## src/rtl/adder4_bist_pkg.sv

```systemverilog
// Shared types and sizing helpers for the adder4_bist self-test controller.
// state_t : controller FSM encoding (IDLE, SETTLE, CHECK, DONE).
// VEC_W / CNT_W : vector and error-counter widths for the default 4-bit adder.
package adder4_bist_pkg;

  typedef enum logic [1:0] {
    IDLE   = 2'd0,
    SETTLE = 2'd1,
    CHECK  = 2'd2,
    DONE   = 2'd3
  } state_t;

  localparam int DEF_WIDTH = 4;
  localparam int VEC_W     = 2 * DEF_WIDTH + 1;
  localparam int CNT_W     = VEC_W + 1;

  // {a,b,ci} width for an arbitrary operand width.
  function automatic int vec_width(input int w);
    return 2 * w + 1;
  endfunction

endpackage

```

## src/rtl/adder4_bist.sv

```systemverilog
// Built-in self-test controller for a WIDTH-bit adder: sweeps every {a,b,ci},
// compares {co,s} against a golden sum, counts mismatches and records the first.
// Ports: clk/rst_n/start in; a/b/ci out to adder; s/co in from adder;
//        busy/done/pass/error_count/first_fail status out.
import adder4_bist_pkg::*;

module adder4_bist #(
  parameter int WIDTH         = 4,
  parameter int SETTLE_CYCLES = 1
) (
  input  logic                 clk,
  input  logic                 rst_n,
  input  logic                 start,
  output logic [WIDTH-1:0]     a,
  output logic [WIDTH-1:0]     b,
  output logic                 ci,
  input  logic [WIDTH-1:0]     s,
  input  logic                 co,
  output logic                 busy,
  output logic                 done,
  output logic                 pass,
  output logic [2*WIDTH+1:0]   error_count,
  output logic [2*WIDTH:0]     first_fail
);

  localparam int VW  = vec_width(WIDTH);
  localparam int CW  = VW + 1;
  localparam int SCW = (SETTLE_CYCLES > 1) ? $clog2(SETTLE_CYCLES) : 1;
  localparam logic [SCW-1:0] SETTLE_LOAD = SCW'(SETTLE_CYCLES - 1);

  state_t          state_q, state_d;
  logic [VW-1:0]   vec_q, vec_d;
  logic [SCW-1:0]  scnt_q, scnt_d;
  logic [CW-1:0]   err_q, err_d;
  logic [VW-1:0]   ff_q, ff_d;

  logic [WIDTH:0]  expected;
  logic            mismatch;

  // Operands come straight from the vector register, so they are glitch-free.
  assign {a, b, ci} = vec_q;

  assign expected = {1'b0, a} + {1'b0, b} + {{WIDTH{1'b0}}, ci};
  // Only meaningful in CHECK; s/co may be X elsewhere.
  assign mismatch = ({co, s} != expected);

  assign busy        = (state_q == SETTLE) || (state_q == CHECK);
  assign done        = (state_q == DONE);
  assign pass        = (state_q == DONE) && (err_q == '0);
  assign error_count = err_q;
  assign first_fail  = ff_q;

  always_comb begin
    state_d = state_q;
    vec_d   = vec_q;
    scnt_d  = scnt_q;
    err_d   = err_q;
    ff_d    = ff_q;
    unique case (state_q)
      IDLE, DONE: begin
        // Level-sensitive: a run starts on the first sampled start=1.
        if (start) begin
          state_d = SETTLE;
          vec_d   = '0;
          scnt_d  = SETTLE_LOAD;
          err_d   = '0;
          ff_d    = '0;
        end
      end
      SETTLE: begin
        if (scnt_q == '0) state_d = CHECK;
        else              scnt_d  = scnt_q - SCW'(1);
      end
      CHECK: begin
        if (mismatch) begin
          if (err_q != '1) err_d = err_q + CW'(1);
          if (err_q == '0) ff_d  = vec_q;
        end
        // The last vector exits to DONE so vec never wraps silently.
        if (vec_q == '1) begin
          state_d = DONE;
        end else begin
          vec_d   = vec_q + VW'(1);
          scnt_d  = SETTLE_LOAD;
          state_d = SETTLE;
        end
      end
      default: state_d = IDLE;
    endcase
  end

  always_ff @(posedge clk or negedge rst_n) begin
    if (!rst_n) begin
      state_q <= IDLE;
      vec_q   <= '0;
      scnt_q  <= '0;
      err_q   <= '0;
      ff_q    <= '0;
    end else begin
      state_q <= state_d;
      vec_q   <= vec_d;
      scnt_q  <= scnt_d;
      err_q   <= err_d;
      ff_q    <= ff_d;
    end
  end

endmodule

```

## config.mk

```make
export PLATFORM = asap7
export DESIGN_NAME = adder4_bist
export DESIGN_NICKNAME = d
export VERILOG_FILES = /design/src/rtl/adder4_bist_pkg.sv /design/src/rtl/adder4_bist.sv
export SDC_FILE = /design/constraint.sdc
export NUM_CORES = 1
export LEC_CHECK = 0
export BUFFER_PORTS_ARGS = -buffer_cell BUFx4_ASAP7_75t_R
export CAP_MARGIN = 20
export CORE_ASPECT_RATIO = 2
export CORE_MARGIN = 1.2
export CORE_UTILIZATION = 40
export CORNER = TC
export DETAILED_ROUTE_END_ITERATION = 8
export HOLD_SLACK_MARGIN = 8.0
export PLACE_DENSITY_LB_ADDON = 0.05
export SYNTH_ARGS = -nofsm -noshare
export SYNTH_HDL_FRONTEND = slang
export SYNTH_SLANG_ARGS = --single-unit
```

## constraint.sdc

```tcl
# times in ps, capacitances in fF
create_clock -name clk -period 450 [get_ports clk]
set_clock_uncertainty 15 [all_clocks]
set_input_delay 22.5 -clock clk [delete_from_list [all_inputs] [get_ports clk]]
set_output_delay 22.5 -clock clk [all_outputs]
set_load 5 [all_outputs]
```

Word level (Yosys, flattened, before mapping):

Cells that the tools add are included.

* output and inout bits: 31
* bits in read-only memories: 0
* bits in writable memories: 0
* latch bits: 0
* bits of input ports: 8
* word-level logic and storage cells: 51
* memories: 0
* flip-flop bits (word level): 31

* shift-type cells: 0
* order comparisons: 0
* add/sub/neg operators: 5
* bitwise gates (word level): 0
* divide/modulo/power cells: 0
* reduce and logical (&&, ||, !) cells: 11
* mux-type cells: 18
* eq/ne operators: 12
* multiply operators: 0

Operators with widths (count)
* $mux 9: 4
* $pmux 9 s2: 2
* $mux 10: 3
* $pmux 10 s2: 1
* $add 10x1->10 const B: 1
* $logic_not 10->1: 1
* $ne 10x10->1 const B: 1
* $add 9x1->9 const B: 1
* $eq 9x9->1 const B: 1
* $ne 2x2->1 const B: 4
* $reduce_and 4->1: 2
* $mux 2: 3
* $pmux 2 s3: 1
* $add 4x4->5: 1
* $add 5x1->5: 1
* $ne 5x5->1: 1
* $eq 2x2->1 const B: 2
* $ne 2x1->1 const B: 2
* $reduce_and 2->1: 2
* $mux 1: 3
* $pmux 1 s3: 1
* $reduce_and 3->1: 1
* $eq 2x1->1 const B: 1
* $logic_not 2->1: 1
* other kinds (5): 5

Depth between registers and ports, before layout:

Gate-level depths: netlist of run 1.

* depth after elaboration: 5
* depth in mapped cells: 10
* depth with buffers taken out: 8

Least setup slack after synthesis of run 1:

OpenSTA, ideal clock, no wires.

* kind: register to register
* start point: reg vec_q[0]
* end point: reg ff_q[3], in the netlist first_fail[3]
* clock period less this slack: 453.2 ps
* path slack: -3.2 ps
* required time: 406.9 ps
* cell stages (with the launch flop): 11
* library setup time: 28.1 ps
* buffers on the path: 2
* arrival time: 410.1 ps
* cell sequence: DFFASRHQNx1 INVx1 FAx1 FAx1 XNOR2x2 AND3x1 AND3x1 BUFx3 AOI21x1 BUFx3 OAI22x1

* longest elaborated chain between the ends: 4

RTL lines
* start: declaration: line adder4_bist.sv:32 `logic [VW-1:0] vec_q, vec_d;`
* start signal: assignment: line adder4_bist.sv:101 `vec_q <= vec_d;`
* $add 5x1->5: line adder4_bist.sv:43 `assign expected = {1'b0, a} + {1'b0, b} + {{WIDTH{1'b0}}, ci};`
* $ne 5x5->1: line adder4_bist.sv:45 `assign mismatch = ({co, s} != expected);`
* $ne 2x2->1 (no source line)
* $reduce_and 4->1 (no source line)
* end signal: assignment: line adder4_bist.sv:98 `ff_q <= '0;`
* end signal: assignment: line adder4_bist.sv:104 `ff_q <= ff_d;`
* end: declaration: line adder4_bist.sv:35 `logic [VW-1:0] ff_q, ff_d;`

No other way between the ends.
A chain may end at the register's enable or synchronous reset.

Worst setup path in the final report of run 1:

* start point: reg vec_q[1]
* end point: reg ff_q[7], in the netlist first_fail[7]

* longest elaborated chain between the ends: 5

RTL lines (line)
* $add 4x4->5: adder4_bist.sv:43
* $add 5x1->5: adder4_bist.sv:43
* $ne 5x5->1: adder4_bist.sv:45
* $ne 2x2->1 (no source line)
* $reduce_and 4->1 (no source line)

No other way between the ends.

==> impl_metrics.yaml, run 1 <==
status:
  status: "complete, no violations"
synth:
  yosys.area.top_type: "DFFASRHQNx1"
  yosysWarnings: 1
  ys_seq_area_frac: 0.4056
  synth_area_um2: 28.04
  synth.most_common_cell: "DFFASRHQNx1"
  synthFlopType: "DFFASRHQNx1"
  ys_top_cells_by_count: "30 x DFFASRHQNx1, 29 x INVx1, 21 x AO21x1, 11 x OAI22x1, 10 x OR3x1"
  synth.ff_latch_count: 30
  async_reset_ff_frac: 1.000
  synth_area_leaders: "DFFASRHQNx1 41%, AO21x1 6.6%, OAI22x1 5.7%, INVx1 4.5%, AOI22x1 3.6%"
  syn_avg_cell_area_um2: 0.1402
  synth_cell_type_count: 31
  synth.top_cell.area_share: 0.4056
  syn_inst: 200
drt:
  drt_iter0_drc: 16
  wire_per_inst_um: 1.828
  vias: 2126
  ant_nets: 0
  routed_wl_um: 660
  viasPerCell: 5.889
  drc: 0
  drt_first_pass_iters: 2
clock_network:
  root_buffer: "BUFx4"
  hold_buffers: 5
  h-tree-depth: 2
  cts.sinks: 30
  cts_tree: "built"
  cts_resized: 0
  clk_path_buf_depth: 2
  clk_pin_slew_ps: 20
  cts_buffers: 5
  clkLatencyLatePin_ps: 55
  cts_setup_buffers: 0
placement:
  dp_hpwl_um: 519.6
  postPlaceCellArea_um2: 35.12
  placed_cells: 347
  io_buffers: 38
  place_congestion: 0.5121
timing:
  worst_slew_pin_slew_ps: 138.8
  slew_headroom: 0.5664
  finalCritPeriodShare: 0.9382
  slew_viol_final: 0
  hold_viol_final: 0
  rsz0062_at_grt: "no"
  max_freq_mhz: 2369
  tns_ps: 0
  setup_violations: 0
  period_needed_ps: 422.2
final_layout:
  nets: 284
  layout-drive-gt1-share: 0.3527
  fillers: 390
  area_growth_pct: 29.80
  final_cells: 361
  fin_area_um2: 36.39
  n_antenna_cell: 0
global_route:
  track_usage: 0.07155
  grt_pass1_wl_mm: 1.027
  grt_max_degree: 31
  gr-total-overflow: 0
  grt_pass1_vias: 2045
floorplanning:
  ios: 39
  die_width_um: 8.320
  fp.dieH_um: 14.24
  die-area_um2: 118.5
  start_util: 0.4141
  core-area_um2: 67.71
  rows: 43
critical_path:
  cp.buffers_inverters: 1
  r2r_end: "first_fail[7]$_DFFE_PN0P_"
  critPathLaunchType: "register"
  reg2regPathDepth: 8
  crit_end: "first_fail[7]$_DFFE_PN0P_"
  crit_arrival_ps: 442
  setup.worst_path.start: "vec_q[1]$_DFFE_PN0P_"
  cp-end-kind: "register"
  r2r_start: "vec_q[1]$_DFFE_PN0P_"
  path_cells: "INVx1, FAx1, FAx1, XNOR2x2, AND3x1, AND3x1, AOI21x1, OAI22x1"
  critPathMaxFanout: 9
  worst-path-stages: 8
  crit_type: "register to register"
  required_ps: 470
  cp_slowest_cell: "FAx1"
  worst-r2r-setup-slack_ps: 28
  critical_path.max_stage_delay_ps: 66
  critPathTopFamily: "adder cells"
run:
  drv_cap: 0
worst_hold_path:
  min_from: "start"
  hold_depth: 5
  worstHoldPathType: "primary input to register"
power:
  leakage_nw: 31.54
  power_density_mw_per_mm2: 7065
  total_power_w: 0.0002571
  peakVddDrop_mv: 6.691
worst min path at each step:
stage / end
detailed placement: error_count[1]$_DFFE_PN0P_
CTS: error_count[1]$_DFFE_PN0P_
global placement: error_count[1]$_DFFE_PN0P_
global route: vec_q[8]$_DFFE_PN0P_
floorplan: error_count[0]$_DFFE_PN0P_
finish: vec_q[8]$_DFFE_PN0P_
kinds of logic after synthesis:
group           Yosys count  share of synthesized area
compound gates           60                     0.2470
xor+xnor                 10                    0.05720
fa+ha+maj                 6                    0.03328
buf+inv                  45                    0.09516
flops                    30                     0.4056
other cells               1                   0.001560
simple gates             48                     0.1602
sequential cells by signal (all words and copies together), names as in the netlist:
name,cells
vec_q,9
state_q,2
error_count,10
first_fail,9
routing by layer:
metal | routed length [µm] | global-route usage
M3 | 401 | 0.1769
M2 | 198 | 0.1191
M7 | 0 | 0
M5 | 27 | 0.02894
M6 | 0 | 0
M4 | 33 | 0.01761
where the power goes:
group | internal [W] | switching, W | leakage (nW)
Combinational | 0.0000409 | 0.0000499 | 24.9
Clock | 0.0000292 | 0.0000299 | 0.989
Sequential | 0.0000844 | 0.0000227 | 5.61
Total | 0.000155 | 0.000103 | 31.5
cell type report:
class,count,area (µm²),share of cell area
clock inverters,2,0.1458,0.004006
tie cells,30,1.312,0.03606
flip-flops and latches,30,11.37,0.3125
inverters,31,1.400,0.03846
clock buffers,6,0.6853,0.01883
well taps,86,2.508,0.06891
multi-input cells,124,13.95,0.3834
repair buffers,52,5.016,0.1378
per-stage QoR:
step | worst slack [ps] | hold slack (ps) | utilization
6_report | 27.80 | 10.37 | 0.5375
2_1_floorplan | 0.7996 | -13.66 | -
3_5_place_dp | 31.82 | 24.25 | 0.5187
3_3_place_gp | 37.52 | 24.66 | 0.5187
4_1_cts | 28.93 | 10.25 | 0.5364
5_1_grt | 10.53 | 11.56 | 0.5375
worst reg2reg max path, stage delays in order (launching register included):
cell and delay, ps:
DFFASRHQNx1 63, INVx1 26, FAx1 37, FAx1 66, XNOR2x2 35, AND3x1 24
AND3x1 49, AOI21x1 60, OAI22x1 28
placed cells by master, fill, tap and decap left out, drive strengths merged:
master,count
BUF,58
INV,33
DFFASRHQN,30
TIEHI,30
AO21,21
OAI22,11
OR3,11
NOR2,9
AOI22,7
AND4,6
AND2,6
XNOR2,6
OA21,6
AOI21,6
OR4,5
OAI21,5
XOR2,4
MAJ,4
AND3,3
NAND2,3
AO32,3
OR2,3
OR5,2
FA,2
AOI211,1
No activity file was read; power rests on OpenSTA's default activity.
==> inputs of run 2 (changes only) <==
--- a/config.mk
+++ b/config.mk
@@ -9,7 +9,7 @@
 export CAP_MARGIN = 20
 export CORE_ASPECT_RATIO = 2
 export CORE_MARGIN = 1.2
-export CORE_UTILIZATION = 40
+export CORE_UTILIZATION = 42
 export CORNER = TC
 export DETAILED_ROUTE_END_ITERATION = 8
 export HOLD_SLACK_MARGIN = 8.0
==> run 2 against run 1 <==
Compared with the run above:
- highest routed layer unchanged
- final cell count shrank 0.83%
- register-to-register slack lost 3 ps
- first-iteration DRC count grew to 3.3 times the previous value
==> impl_metrics.yaml, run 2 (same netlist as run 1, synthesis figures left out) <==
clock_network:
  cts.sinks: 30
  clkLatencyLatePin_ps: 55
  cts_setup_buffers: 0
  clk_path_buf_depth: 2
  cts_buffers: 5
  clk_pin_slew_ps: 21
  root_buffer: "BUFx4"
  h-tree-depth: 2
  cts_tree: "built"
final_layout:
  area_growth_pct: 29.85
  largest_reg_flops: 10
  mostFrequentLayoutCell: "BUFx4"
  fillers: 390
  final_cell_mix: "43 x BUFx4, 30 x DFFASRHQNx1, 30 x TIEHIx1"
  layout-drive-gt1-share: 0.3504
  final_cells: 358
  nets: 283
  n_antenna_cell: 0
critical_path:
  critical_path.max_stage_delay_ps: 66
  critPathLaunchType: "register"
  cp.buffers_inverters: 1
  worst-path-stages: 8
  crit_type: "register to register"
  crit_arrival_ps: 444
  path_cells: "INVx1, FAx1, FAx1, XNOR2x2, AND3x1, AND3x1, AOI21x1, OAI22x1"
  r2r_start: "vec_q[1]$_DFFE_PN0P_"
  cp_slowest_cell: "FAx1"
  required_ps: 469
  worst-r2r-setup-slack_ps: 25
  reg2regPathDepth: 8
  crit_end: "first_fail[2]$_DFFE_PN0P_"
  setup.worst_path.start: "vec_q[1]$_DFFE_PN0P_"
  critPathTopFamily: "adder cells"
  critPathMaxFanout: 9
  cp-end-kind: "register"
  r2r_end: "first_fail[2]$_DFFE_PN0P_"
global_route:
  grt_max_degree: 31
  grt_pass1_wl_mm: 1.024
  gr-total-overflow: 0
  grt_pass1_vias: 2028
  track_usage: 0.07215
drt:
  ant_nets: 0
  wire_per_inst_um: 1.793
  wl_m4_um: 35
  routed_wl_um: 642
  viasPerCell: 5.763
  wl_m2_um: 200
  top_layer_used: "M5"
  vias: 2063
  routed-wl-m3_um: 382
  drt_first_pass_iters: 3
  drt_iter0_drc: 53
  drc: 0
timing:
  setup_violations: 0
  hold_viol_final: 0
  max_freq_mhz: 2352
  slew_viol_final: 0
  slew_headroom: 0.5683
  rsz0062_at_grt: "no"
  tns_ps: 0
  finalCritPeriodShare: 0.9447
  period_needed_ps: 425.1
  worst_slew_pin_slew_ps: 138.1
power:
  power_density_mw_per_mm2: 7268
  peakVddDrop_mv: 4.132
  leakage_nw: 31.73
floorplanning:
  start_util: 0.4319
  die_width_um: 8.177
  rows: 42
  fp.dieH_um: 13.95
  die-area_um2: 114.1
  ios: 39
  core-area_um2: 64.91
placement:
  place_congestion: 0.5172
  dp_hpwl_um: 495.4
  io_buffers: 38
  placed_cells: 345
worst_hold_path:
  worstHoldPathType: "primary input to async pin"
status:
  status: "complete, no violations"
run:
  drv_cap: 0
## run 2: through the flow
step	setup slack, ps	instance area (µm²)	total power, W	utilization	hold WS (ps)
3_5_place_dp	28.27	35.06	0.0001994	0.5402	24.49
2_1_floorplan	0.7996	29.32	0.0001710	-	-13.66
5_1_grt	6.573	36.41	0.0002735	0.5609	9.639
6_report	24.88	36.41	0.0002646	0.5609	7.470
3_3_place_gp	34.56	35.06	0.0001999	0.5402	24.67
4_1_cts	24.64	36.41	0.0002664	0.5609	10.57
## run 2: worst min path at each step
stage,from,to,slack (ps),cells after the start
CTS,start,error_count[9]$_DFFE_PN0P_,11,5
global route,rst_n,error_count[1]$_DFFE_PN0P_,10,3
detailed placement,rst_n,error_count[1]$_DFFE_PN0P_,24,1
global placement,rst_n,error_count[1]$_DFFE_PN0P_,25,1
finish,rst_n,error_count[1]$_DFFE_PN0P_,7,3
floorplan,rst_n,error_count[0]$_DFFE_PN0P_,-14,0
## run 2: layout make-up
cell class	instances	area (µm²)	share of cell area
clock buffer	7	0.8894	0.02443
clock inverter	1	0.08748	0.002403
inverter	31	1.400	0.03845
multi-input combinational	124	13.95	0.3833
sequential	30	11.37	0.3124
tap	84	2.449	0.06728
tie	30	1.312	0.03604
timing repair buffer	51	4.943	0.1358
## run 2: worst min-delay path, cell delays in order
cell   delay (ps)
BUFx2          13
BUFx4          21
BUFx2          61
## run 2: where the power goes
group | switching (W) | total [W] | internal, W
sequential | 0.0000223 | 0.000107 | 0.0000844
clock | 0.0000297 | 0.0000675 | 0.0000377
combinational | 0.0000496 | 0.0000904 | 0.0000408
## run 2: what timing repair did
action	in CTS	in global routing
hold buffers	5	0
gates resized for setup	0	0
endpoints found under the hold margin	34	0
## run 2: routing by layer
layer  global-route usage  up-vias
M1                      -      796
M2                 0.1230     1158
M3                 0.1741       83
M4                0.02126       26
M5                0.02795        0
M6                      0        0
M7                      0        -
==> inputs of run 3 (changes only) <==
--- a/config.mk
+++ b/config.mk
@@ -7,6 +7,8 @@
 export LEC_CHECK = 0
 export BUFFER_PORTS_ARGS = -buffer_cell BUFx4_ASAP7_75t_R
 export CAP_MARGIN = 20
+export CELL_PAD_IN_SITES_DETAIL_PLACEMENT = 1
+export CELL_PAD_IN_SITES_GLOBAL_PLACEMENT = 1
 export CORE_ASPECT_RATIO = 2
 export CORE_MARGIN = 1.2
 export CORE_UTILIZATION = 42
@@ -17,3 +19,4 @@
 export SYNTH_ARGS = -nofsm -noshare
 export SYNTH_HDL_FRONTEND = slang
 export SYNTH_SLANG_ARGS = --single-unit
+export TNS_END_PERCENT = 1
==> run 3 against run 2 <==
Compared with the run above:
- global-route usage grew 0.59 points
- first-iteration DRC count fell by 79%
- via count increased by 1.6%
- critical path depth rose by 1
- maximum frequency up 3.3%
- clock power increased by 3%
- combinational power rose by 6.2%
- sequential power about the same
- final area is 0.28% higher
- sequential cell count unchanged
==> impl_metrics.yaml, run 3 (same netlist as run 1, synthesis figures left out) <==
critical_path:
  crit_type: "register to register"
  crit_arrival_ps: 433
  critPathLaunchType: "register"
  r2r_end: "error_count[8]$_DFFE_PN0P_"
  cp-end-kind: "register"
  critPathMaxFanout: 9
  r2r_start: "vec_q[1]$_DFFE_PN0P_"
  reg2regPathDepth: 9
  worst-r2r-setup-slack_ps: 38
  required_ps: 471
drt:
  wire_per_inst_um: 1.916
  drc: 0
  viasPerCell: 5.841
  drt_first_pass_iters: 2
  routed_wl_um: 688
  vias: 2097
  ant_nets: 0
  drt_iter0_drc: 11
worst_hold_path:
  worstHoldPathType: "primary input to async pin"
power:
  power_density_mw_per_mm2: 7408
  peakVddDrop_mv: 3.916
  leakage_nw: 31.88
final_layout:
  nets: 284
  area_growth_pct: 30.21
  final_cell_mix: "43 x BUFx4, 30 x DFFASRHQNx1, 30 x TIEHIx1"
  fillers: 489
  largest_reg_flops: 10
  layout-drive-gt1-share: 0.3527
  n_antenna_cell: 0
  mostFrequentLayoutCell: "BUFx4"
clock_network:
  clkLatencyLatePin_ps: 55
  root_buffer: "BUFx4"
  cts_setup_buffers: 0
  cts_resized: 0
  clk_pin_slew_ps: 21
  cts_tree: "built"
  clk_path_buf_depth: 2
  cts_buffers: 5
  h-tree-depth: 2
  cts.sinks: 30
timing:
  tns_ps: 0
  setup_ws_ps: 38.40
  worst_slew_pin_slew_ps: 139.6
  slew_headroom: 0.5638
  max_freq_mhz: 2430
  hold_viol_final: 0
  period_needed_ps: 411.6
  setup_violations: 0
  rsz0062_at_grt: "no"
  finalCritPeriodShare: 0.9147
  slew_viol_final: 0
placement:
  place_congestion: 0.5024
  dp_hpwl_um: 540.8
  io_buffers: 38
  pre_cts_slack_ps: 40.98
floorplanning:
  start_util: 0.4319
  die-area_um2: 114.1
  rows: 42
  core-area_um2: 64.91
  die_width_um: 8.177
  ios: 39
  fp.dieH_um: 13.95
run:
  drv_cap: 0
status:
  status: "complete, no violations"
global_route:
  grt_max_degree: 31
  grt_pass1_vias: 2167
  gr-total-overflow: 0
  track_usage: 0.07809
  grt_pass1_wl_mm: 1.113
run 3: cell types whose count changed in the layout (fill, tap and decap cells not counted):
cell / before / now
BUFx3: 8 / 9
BUFx8: 1 / 0
INVx3: 0 / 1
INVx4: 1 / 0
BUFx10: 1 / 2
run 3: repair_timing:
item                                    CTS  global route
hold buffers                              5             0
endpoints found under the setup margin    0             0
endpoints found under the hold margin    34             0
run 3: how the worst max path moves through the flow:
stage	slack [ps]	to	depth (start not counted)	from
6_report	38	error_count[8]$_DFFE_PN0P_	9	vec_q[1]$_DFFE_PN0P_
5_1_grt	23	first_fail[7]$_DFFE_PN0P_	8	vec_q[1]$_DFFE_PN0P_
4_1_cts	39	first_fail[7]$_DFFE_PN0P_	8	vec_q[1]$_DFFE_PN0P_
3_5_place_dp	41	error_count[8]$_DFFE_PN0P_	9	vec_q[1]$_DFFE_PN0P_
3_3_place_gp	49	error_count[8]$_DFFE_PN0P_	9	vec_q[1]$_DFFE_PN0P_
2_1_floorplan	0.8	first_fail[3]$_DFFE_PN0P_	10	vec_q[1]$_DFFE_PN0P_
run 3: metrics by stage:
stage / hold WS [ps] / instances / instance area [µm²] / total power (W) / util
4_1_cts: 9.096 / 359 / 36.51 / 0.0002715 / 0.5624
3_5_place_dp: 24.88 / 346 / 35.15 / 0.0002024 / 0.5416
6_report: 8.808 / 359 / 36.51 / 0.0002704 / 0.5624
3_3_place_gp: 24.98 / 346 / 35.15 / 0.0002022 / 0.5416
5_1_grt: 10.94 / 359 / 36.51 / 0.0002791 / 0.5624
2_1_floorplan: -13.66 / 229 / 29.32 / 0.0001710 / -
run 3: final cells by class:
class | count | area, µm² | area share
clock buffers | 7 | 0.9185 | 0.02516
clock inverters | 1 | 0.07290 | 0.001997
inverters | 31 | 1.400 | 0.03834
multi-input cells | 124 | 13.95 | 0.3822
flip-flops and latches | 30 | 11.37 | 0.3115
well taps | 84 | 2.449 | 0.06709
tie cells | 30 | 1.312 | 0.03594
repair buffers | 52 | 5.030 | 0.1378
run 3: worst max-delay path, cell delays in order (launching register included):
cell and delay [ps]:
DFFASRHQNx1 64, INVx1 26, FAx1 38, FAx1 68, XNOR2x2 35, AND3x1 24, AND3x1 38, AOI211x1 22
BUFx3 37, AOI22x1 21
run 3: layer usage:
layer  track usage  vias up  wire length, µm
M6               0        0                0
M7               0        -                0
M1               -      798                -
M2          0.1373     1201              215
M5         0.02613        0               23
M3          0.1897       74              414
M4         0.02090       24               34
run 3: where the power goes:
| part | switching [W] | internal, W |
|---|---|---|
| Clock | 0.0000300 | 0.0000395 |
| Combinational | 0.0000535 | 0.0000425 |
| Sequential | 0.0000206 | 0.0000844 |
